File: src/rtl/dmem_arbiter.sv
// dmem_arbiter: weighted round-robin arbiter of two requesters onto one sync-read memory port, with IO write decode
module dmem_arbiter #(
  parameter int ADDR_W = 8,
  parameter int DATA_W = 64,
  parameter int MAX_BURST = 2,
  parameter logic [ADDR_W-1:0] IO_ADDR = 8'hFF
) (
  input  logic              clk,
  input  logic              rst,
  input  logic              req0,
  input  logic              we0,
  input  logic [ADDR_W-1:0] addr0,
  input  logic [DATA_W-1:0] wdata0,
  output logic              gnt0,
  output logic              rvalid0,
  output logic [DATA_W-1:0] rdata0,
  input  logic              req1,
  input  logic              we1,
  input  logic [ADDR_W-1:0] addr1,
  input  logic [DATA_W-1:0] wdata1,
  output logic              gnt1,
  output logic              rvalid1,
  output logic [DATA_W-1:0] rdata1,
  output logic              mem_en,
  output logic              mem_we,
  output logic [ADDR_W-1:0] mem_addr,
  output logic [DATA_W-1:0] mem_wdata,
  input  logic [DATA_W-1:0] mem_rdata,
  output logic              io_write,
  output logic [DATA_W-1:0] io_data,
  output logic              io_src
);
  localparam int CW = MAX_BURST > 1 ? $clog2(MAX_BURST) : 1;
  logic ptr, rd_pend, rd_src, any, sel, other, io_hit;
  logic [CW-1:0] cnt;
  always_comb begin
    any = (req0 | req1) & ~rst;
    sel = (ptr ? req1 : req0) ? ptr : ~ptr;
    other = sel ? req0 : req1;
    gnt0 = any & ~sel;
    gnt1 = any & sel;
    mem_en = any;
    mem_we = any & (sel ? we1 : we0);
    mem_addr = any ? (sel ? addr1 : addr0) : '0;
    mem_wdata = any ? (sel ? wdata1 : wdata0) : '0;
    io_hit = mem_we & (mem_addr == IO_ADDR);
  end
  always_ff @(posedge clk or posedge rst) begin
    if (rst) begin
      ptr <= 1'b0;
      cnt <= '0;
      rd_pend <= 1'b0;
      rd_src <= 1'b0;
      rvalid0 <= 1'b0;
      rvalid1 <= 1'b0;
      rdata0 <= '0;
      rdata1 <= '0;
      io_write <= 1'b0;
      io_data <= '0;
      io_src <= 1'b0;
    end else begin
      rd_pend <= any & ~mem_we;
      rd_src <= sel;
      rvalid0 <= rd_pend & ~rd_src;
      rvalid1 <= rd_pend & rd_src;
      if (rd_pend && !rd_src) rdata0 <= mem_rdata;
      if (rd_pend && rd_src) rdata1 <= mem_rdata;
      io_write <= io_hit;
      io_data <= io_hit ? mem_wdata : '0;
      if (io_hit) io_src <= sel;
      // cnt only advances while the other requester is waiting
      if (any) begin
        if (sel != ptr) begin
          ptr <= sel;
          cnt <= '0;
        end else if (other) begin
          ptr <= (cnt == CW'(MAX_BURST - 1)) ? ~ptr : ptr;
          cnt <= (cnt == CW'(MAX_BURST - 1)) ? '0 : cnt + 1'b1;
        end else cnt <= '0;
      end
    end
  end
endmodule

File: config.mk
export PLATFORM = asap7
export DESIGN_NAME = dmem_arbiter
export DESIGN_NICKNAME = d
export VERILOG_FILES = /design/src/rtl/dmem_arbiter.sv
export SDC_FILE = /design/constraint.sdc
export NUM_CORES = 1
export LEC_CHECK = 0
export ABC_AREA = 1
export BUFFER_PORTS_ARGS = -buffer_cell BUFx4_ASAP7_75t_R
export CAP_MARGIN = 20
export CORE_UTILIZATION = 50
export CORNER = TC
export CTS_BUF_LIST = BUFx8_ASAP7_75t_R BUFx16f_ASAP7_75t_R
export DETAILED_ROUTE_END_ITERATION = 10
export PLACE_DENSITY = 0.83
export REMOVE_ABC_BUFFERS = 1
export SETUP_SLACK_MARGIN = 30.0
export SLEW_MARGIN = 20
export SYNTH_ARGS = -nofsm -noshare
export SYNTH_HDL_FRONTEND = slang
export SYNTH_SLANG_ARGS = --single-unit
File: constraint.sdc
# times in ps, capacitances in fF
create_clock -name clk -period 920 [get_ports clk]
set_input_delay 92 -clock clk [delete_from_list [all_inputs] [get_ports clk]]
set_output_delay 92 -clock clk [all_outputs]
set_load 1 [all_outputs]
# [After elaboration in Yosys (flattened, before gate mapping)]
# Cells that the tools add are included.
[totals] register_bits=200 input_bits=214 output_inout_bits=272 elab_cells=49
[classes] add_sub_neg=1 eq_ne=2 mux=15 bitwise=14 reduce_logical=6
[op_table] operator="$mux W64" n=3
[op_table] operator="$mux W8" n=2
[op_table] operator="$mux W1" n=10
[op_table] operator="$and A1 B1 Y1" n=8
[op_table] operator="$eq A8 B8 Y1 const B" n=1
[op_table] operator="$not A1 Y1" n=5
[op_table] operator="$reduce_bool A2 Y1" n=2
[op_table] operator="$reduce_and A3 Y1" n=1
[op_table] operator="$logic_and A1 B1 Y1" n=2
[op_table] operator="$add A1 B1 Y1 const B" n=1
[op_table] operator="$logic_not A1 Y1" n=1
[op_table] operator="$ne A1 B1 Y1" n=1
[op_table] operator="$or A1 B1 Y1" n=1

# [Longest topological paths before layout]
# Gate-level depths: netlist (run 1).
[logic_depth] depth_word=7 mapped_depth=11

# [Worst setup path before layout (run 1)]
# No wires, ideal clock.
[synth_timing] path_type="input -> register" startpoint="input port rst" endpoint="register cnt" setup_ps=19.0 arrival_ps=857.5 required_ps=901.0 setup_slack_ps=43.5 cell_stages=3 cell_sequence="INVx1 AND4x1 AO21x1"
[synth_via] elab_chain_cells=2
[synth_lines] element="start: declaration" line="9" source="input logic rst,"
[synth_lines] element="$not A1 Y1" line="37" source="any = (req0 | req1) & ~rst;"
[synth_lines] element="$and A1 B1 Y1" line="37"
[synth_lines] element="end signal: assignment" line="78" source="cnt <= (cnt == CW'(MAX_BURST - 1)) ? '0 : cnt + 1'b1;"
[synth_lines] element="end: declaration" line="35" source="logic [CW-1:0] cnt;"
# No other way between the ends.
# A chain may end at the register's enable or synchronous reset.

# [Worst setup path in the final report (run 1)]
[layout_timing] startpoint="register ptr" endpoint="output port mem_wdata[60]"
[layout_via] elab_chain_cells=4 elab_cells_between_ends=5 cone_classes="4 x mux; 1 x bitwise"
[layout_lines] element="start: declaration" line="34" source="logic ptr, rd_pend, rd_src, any, sel, other, io_hit;"
[layout_lines] element="start signal: assignment" line="74" source="ptr <= sel;"
[layout_lines] element="start signal: assignment" line="77" source="ptr <= (cnt == CW'(MAX_BURST - 1)) ? ~ptr : ptr;"
[layout_lines] element="$mux W1 or $not A1 Y1 (tied branches)" line="38" source="sel = (ptr ? req1 : req0) ? ptr : ~ptr;"
[layout_lines] element="$mux W1 *" line="38"
[layout_lines] element="net sel" line="34"
[layout_lines] element="$mux W64 * (2 in series)" line="45" source="mem_wdata = any ? (sel ? wdata1 : wdata0) : '0;"
[layout_lines] element="end: declaration" line="27" source="output logic [DATA_W-1:0] mem_wdata,"
# The timed path passes the listed nets; every way through them passes the cells marked *.

==> summary.txt, run 1 <==
CTS
  • CTS Buffer Depth: 2
  • CTS tree: done
  • Postcts setup bufs: 0
  • Root Buffer: BUFx8
  • CTS clk-pin slew, worst paths: 18 ps
  • Worst-Skew Late Latency: 81 ps
  • Post-CTS resize count: 0
  • Clock sinks: 200
  • Hold_buf cts: 0
  • H-tree depth: 4
  • Total CTS buffers: 17

Timing
  • Clock Skew: 7.42 ps
  • Max Fclk: 1610 MHz
  • RSZ-0062 raised after global routing: no
  • Setup Viol. Count Final: 0
  • Final Max Tran Viols: 0
  • Worst slew margin: 0.149
  • Tcrit/Tclk final: 0.674
  • Period minus WS final: 620 ps
  • Worst Max-Slew Pin Slew: 272 ps
  • Final hold vios: 0

Power
  • Final Total Pwr: 1.15 mW
  • Leak: 162 nW
  • Maximum VDD drop: 0.00303 V
  • PwrDens: 5320 mW/mm²

GRT
  • Global route overflow: 0
  • GRT Total Usage: 0.131
  • Largest net degree at the start of global routing: 106
  • Global-route wire length before repair: 5.99 mm
  • Vias in the first global route: 10790

Critical path
  • Worst reg2reg setup slack: 440 ps
  • Startpoint types: flip-flop
  • Most used cell along the critical path: NAND2x1
  • Slowest cell on the critical path: DFFASRHQNx1
  • CP required: 828 ps
  • Critical-path cell list: INVx3 > NAND2x1 > NAND2x1 > INVx2 > NOR2x1 > BUFx6f > AOI22x1 > INVx1 > BUFx4
  • Largest fanout on the critical path: 63
  • Arr. time, crit path: 528 ps
  • Crit. End Element: output port
  • Max stage delay on crit path: 99 ps
  • Crit path kind: reg -> out

Logic synthesis
  • Avg Cell Area, Syn: 0.153 µm²
  • Synthesized cell area: 150 µm²
  • Warnings, synthesis: 1
  • Register area share after synthesis: 0.505
  • Cell count after synthesis: 982
  • Unique masters post-synth: 27
  • Yosys reg bits: 200

Final layout
  • Fillers: 1369
  • NumNets Final: 1853
  • Top Registers: io_data x64, rdata0 x64, rdata1 x64
  • Area grow syn2layout: 44.3%
  • Fin util: 0.737
  • Layout cell share with drive strength beyond 1: 0.362
  • # diodes: 0

Detailed routing
  • M4 WL: 797 µm
  • Detail Route Antenna Nets: 0
  • Total wire length: 4.05 mm
  • DR vias: 11108
  • WL per Instance: 2.28 µm
  • Vias per std cell: 6.25
  • M3 wire length: 1.79 mm
  • WL M2: 1.17 mm
  • DR pass1 iterations: 4
  • DR iter-0 viols: 277
  • DRC violations left: 0

Run status
  • Status: finished, final reports clean

Floorplan
  • Site Rows: 63
  • Die area: 374 µm²
  • Die X: 19.3 µm
  • Die extent in y: 19.3 µm
  • Top Ports: 486
  • Starting Density: 0.511
  • Core area: 294 µm²

Place
  • I/O Buffers: 485
  • HPWL Detailed: 3.21 mm
  • Routability cong.: 0.667

Min path
  • Hold Path Class: in -> reg

Job
  • Max-cap viol count: 0
-- placed cells by master (no fill, tap or decap), types with 7 or more instances in the layout --
cell type / count
BUFx16f: 16
AO21x1: 130
OAI21x1: 16
NAND2x1: 11
NOR3x2: 49
AOI22x1: 64
NOR3x1: 17
AND3x1: 7
BUFx4: 485
TIEHIx1: 200
NOR2x1: 133
INVx1: 266
DFFASRHQNx1: 200
-- worst max-delay path: cells and delay by family (launching register included) --
kind,cells,cell delay [ps]
AO/OA/AOI/OAI,1,70
buffers and inverters,5,125
flip-flops,1,99
AND/OR/NAND/NOR,3,72
-- path summary, 6_finish.rpt --
path | start | endpoint | cells after the start
worst max-delay path | ptr$_DFFE_PP0P_ | mem_wdata[60] | 9
worst min-delay path | mem_rdata[29] | rdata1[29]$_DFFE_PP0P_ | 2
worst max register to register | ptr$_DFFE_PP0P_ | io_data[11]$_DFF_PP0_ | 10
worst min register to register | io_src$_DFFE_PP0P_ | io_src$_DFFE_PP0P_ | 3
max in group asynchronous | rst | rdata1[35]$_DFFE_PP0P_ | 3
min in group asynchronous | rst | io_data[32]$_DFF_PP0_ | 2
-- metrics by stage --
step / instances / setup WS (ps) / hold slack, ps / setup TNS, ps / instance area [µm²]
floorplan: 1123 / -19.4 / 68.2 / -754 / 152
global placement: 1743 / 438 / 67.3 / 0 / 207
detailed placement: 1743 / 433 / 69.6 / 0 / 207
CTS: 1775 / 356 / 37.6 / 0 / 215
global route: 1778 / 306 / 36.1 / 0 / 217
finish: 1778 / 300 / 39.1 / 0 / 217
-- routing by layer --
metal  global-route usage  share of wire
M2                  0.253           0.29
M3                  0.240           0.44
M4                  0.102           0.20
M5                 0.0573          0.072
M6                      0              0
M7                      0              0
-- logic make-up after synthesis --
group | synth area share
other | 0.000291
buffers and inverters | 0.125
AO/OA/AOI/OAI | 0.156
XOR/XNOR | 0.00107
flip-flops | 0.505
AND/OR/NAND/NOR | 0.214
-- synthesized netlist by cell type (all sizes together) --
| cell type | number | area share |
|---|---|---|
| AND2 | 2 | 0.0012 |
| NOR2 | 139 | 0.083 |
| AND3 | 7 | 0.0041 |
| AND4 | 1 | 0.00068 |
| AOI22 | 64 | 0.062 |
| INV | 275 | 0.081 |
| XOR2 | 1 | 0.0011 |
| AOI21 | 6 | 0.0047 |
| AO21 | 131 | 0.076 |
| NAND2 | 11 | 0.0064 |
| NOR3 | 66 | 0.11 |
| NAND3 | 3 | 0.0041 |
| OAI21 | 16 | 0.012 |
| DFFASRHQN | 200 | 0.50 |
| OR3 | 1 | 0.00058 |
| BUF | 58 | 0.044 |
| TIEHI | 1 | 0.00029 |
-- power breakdown --
group / internal (mW) / switching [mW]
Sequential: 0.326 / 0.0621
Clock: 0.139 / 0.120
Combinational: 0.283 / 0.223
-- area by class of cell --
cell class	count	area, µm²	area share
Sequential cell	200	75.8	0.350
Multi-Input combinational cell	448	55.6	0.257
Timing Repair Buffer	497	52.0	0.240
Inverter	275	12.2	0.0564
Tie cell	200	8.75	0.0404
Clock buffer	18	5.48	0.0253
Tap cell	126	3.67	0.0170
Clock inverter	14	3.15	0.0145
Note: power is estimated with default switching activity, not from simulation.
==> inputs of run 2 (changes only) <==
--- a/config.mk
+++ b/config.mk
@@ -8,11 +8,11 @@
 export ABC_AREA = 1
 export BUFFER_PORTS_ARGS = -buffer_cell BUFx4_ASAP7_75t_R
 export CAP_MARGIN = 20
-export CORE_UTILIZATION = 50
+export CORE_UTILIZATION = 45
 export CORNER = TC
 export CTS_BUF_LIST = BUFx8_ASAP7_75t_R BUFx16f_ASAP7_75t_R
 export DETAILED_ROUTE_END_ITERATION = 10
-export PLACE_DENSITY = 0.83
+export PLACE_DENSITY = 0.79
 export REMOVE_ABC_BUFFERS = 1
 export SETUP_SLACK_MARGIN = 30.0
 export SLEW_MARGIN = 20
==> constraint.sdc (replaced) <==
# times in ps, capacitances in fF
create_clock -name clk -period 570 [get_ports clk]
set_input_delay 57 -clock clk [delete_from_list [all_inputs] [get_ports clk]]
set_output_delay 57 -clock clk [all_outputs]
set_load 1 [all_outputs]
==> summary.txt, run 2 (synthesized netlist as in run 1, its figures left out) <==
Power
  • Final Total Pwr: 1.83 mW (+59%)
  • PwrDens: 8490 mW/mm² (+60%)
  • Maximum VDD drop: 0.00346 V (+14%)
  • Leak: 161 nW (-1.1%)

Place
  • Pre-CTS setup slack: 121 ps (-312 ps)
  • Routability cong.: 0.620 (-7.2%)
  • Post-Place Cells: 1764 (+1.2%)
  • I/O Buffers: 485 (unchanged)
  • HPWL Detailed: 3.31 mm (+3.2%)

Timing
  • Final Max Tran Viols: 0 (unchanged)
  • Max Fclk: 1920 MHz
  • Final hold vios: 0 (unchanged)
  • Setup Viol. Count Final: 0 (unchanged)
  • Clock Skew: 6.61 ps (-0.811 ps)
  • Period minus WS final: 520 ps
  • RSZ-0062 raised after global routing: no
  • Worst slew margin: 0.266 (+0.117)
  • Worst Max-Slew Pin Slew: 235 ps (-37.5 ps)
  • Tcrit/Tclk final: 0.913
  • Setup ws final: 49.8 ps (-250 ps)

Detailed routing
  • M3 wire length: 1.80 mm (+0.61%)
  • DRC violations left: 0 (unchanged)
  • DR pass1 iterations: 4 (unchanged)
  • Total wire length: 4.12 mm (+1.7%)
  • Vias per std cell: 6.23 (-0.30%)
  • WL M2: 1.25 mm (+6.9%)
  • DR iter-0 viols: 231 (-17%)
  • Detail Route Antenna Nets: 0 (unchanged)
  • WL per Instance: 2.29 µm (+0.58%)
  • DR vias: 11193 (+0.77%)
  • M4 WL: 801 µm (+0.50%)

Floorplan
  • Die X: 20.3 µm (+4.8%)
  • Site Rows: 67 (+6.3%)
  • Die extent in y: 20.3 µm (+4.8%)
  • Starting Density: 0.456 (-0.0547)
  • Die area: 411 µm² (+9.9%)
  • Core area: 329 µm² (+12%)
  • Top Ports: 486 (unchanged)

Critical path
  • Worst reg2reg setup slack: 151 ps (-289 ps)
  • FF-to-FF path depth: 9 (-1)
  • Largest fanout on the critical path: 29 (-54%)
  • Startpoint types: flip-flop
  • CP required: 513 ps (-315 ps)
  • Crit. End Element: output port
  • Arr. time, crit path: 463 ps (-65 ps)
  • Crit path kind: reg -> out

Min path
  • Worst hold path depth: 2 (unchanged)
  • Hold Path Class: in -> reg

CTS
  • CTS tree: done
  • Root Buffer: BUFx8
  • CTS clk-pin slew, worst paths: 16 ps (-2 ps)
  • Worst-Skew Late Latency: 80 ps (about the same)
  • Total CTS buffers: 17 (unchanged)
  • CTS Buffer Depth: 2 (unchanged)
  • Clock sinks: 200 (unchanged)
  • H-tree depth: 4 (unchanged)

Final layout
  • # diodes: 0 (unchanged)
  • Layout cell share with drive strength beyond 1: 0.367 (+0.00542)
  • NumNets Final: 1867 (+0.76%)
  • Commonest non-fill, non-tap cell in the layout: BUFx4
  • Area grow syn2layout: 43.5%
  • Cell Count, Final, Fillers Out: 1797 (+1.1%)
  • Top Registers: io_data x64, rdata0 x64, rdata1 x64
  • Most frequent cells in the layout: BUFx4, INVx1, DFFASRHQNx1, TIEHIx1, NOR2x1

Job
  • Max-cap viol count: 0 (unchanged)

GRT
  • GR peak layer: M2
  • GRT M2 Usage: 0.241 (-0.0124)
  • Vias in the first global route: 10874 (+0.78%)
  • M4 usage: 0.0988 (-0.00353)
  • Largest net degree at the start of global routing: 130 (+23%)
  • GRT Total Usage: 0.122 (-0.00889)
  • Global route overflow: 0 (unchanged)
  • M3 usage: 0.221 (-0.0191)
  • Global-route wire length before repair: 6.20 mm (+3.6%)

Run status
  • Status: finished, final reports clean
-- run 2: critical path, cell delays in order, from the launching register on --
cell and delay [ps]:
DFFASRHQNx1 93, INVx3 23, NAND2x1 28, NAND2x1 24
INVx2 21, NOR2x2 36, BUFx6f 42, AOI22x1 46
INVx1 14, BUFx4 28
-- run 2: through the flow --
step	setup TNS [ps]	cell area (µm²)	hold WS [ps]	utilization
after global routing	0	215	2.10	0.655
after CTS	0	215	3.53	0.652
final	0	215	6.14	0.655
after floorplan	-35473	152	64.9	-
after detailed placement	0	208	68.3	0.633
after global placement	0	208	67.6	0.633
-- run 2: path summary, 6_finish.rpt --
kind                                           to               start
max reg2reg                 io_data[10]$_DFF_PP0_     ptr$_DFFE_PP0P_
max                                 mem_wdata[46]     ptr$_DFFE_PP0P_
max in group asynchronous  rdata1[52]$_DFFE_PP0P_                 rst
min                        rdata1[50]$_DFFE_PP0P_       mem_rdata[50]
min in group asynchronous   io_data[41]$_DFF_PP0_                 rst
min reg2reg                    io_src$_DFFE_PP0P_  io_src$_DFFE_PP0P_
-- run 2: cell type report --
cell class	count	area, µm²
clock buffers	18	5.48
clock inverters	11	0.948
fillers	1623	114
inverters	275	12.2
multi-input cells	448	55.7
flip-flops and latches	200	75.8
well taps	134	3.91
tie cells	200	8.75
repair buffers	511	52.6
-- run 2: timing repair --
item | 4_1_cts | 5_1_grt
setup endpoints to repair | 0 | 27
endpoints found under the hold margin | 0 | 1
resized for setup | 0 | 2
hold buffers | 0 | 1
setup buffers | 0 | 2
-- run 2: power breakdown --
group          internal [mW]  switching (mW)
logic                  0.463           0.361
clock network          0.213           0.167
registers              0.527          0.0997
-- run 2: metal layers --
| layer | share of wire | up-vias |
|---|---|---|
| M6 | 0 | 2 |
| M4 | 0.19 | 238 |
| M7 | 0 | - |
| M2 | 0.30 | 5900 |
| M1 | - | 4077 |
| M5 | 0.064 | 4 |
| M3 | 0.44 | 972 |
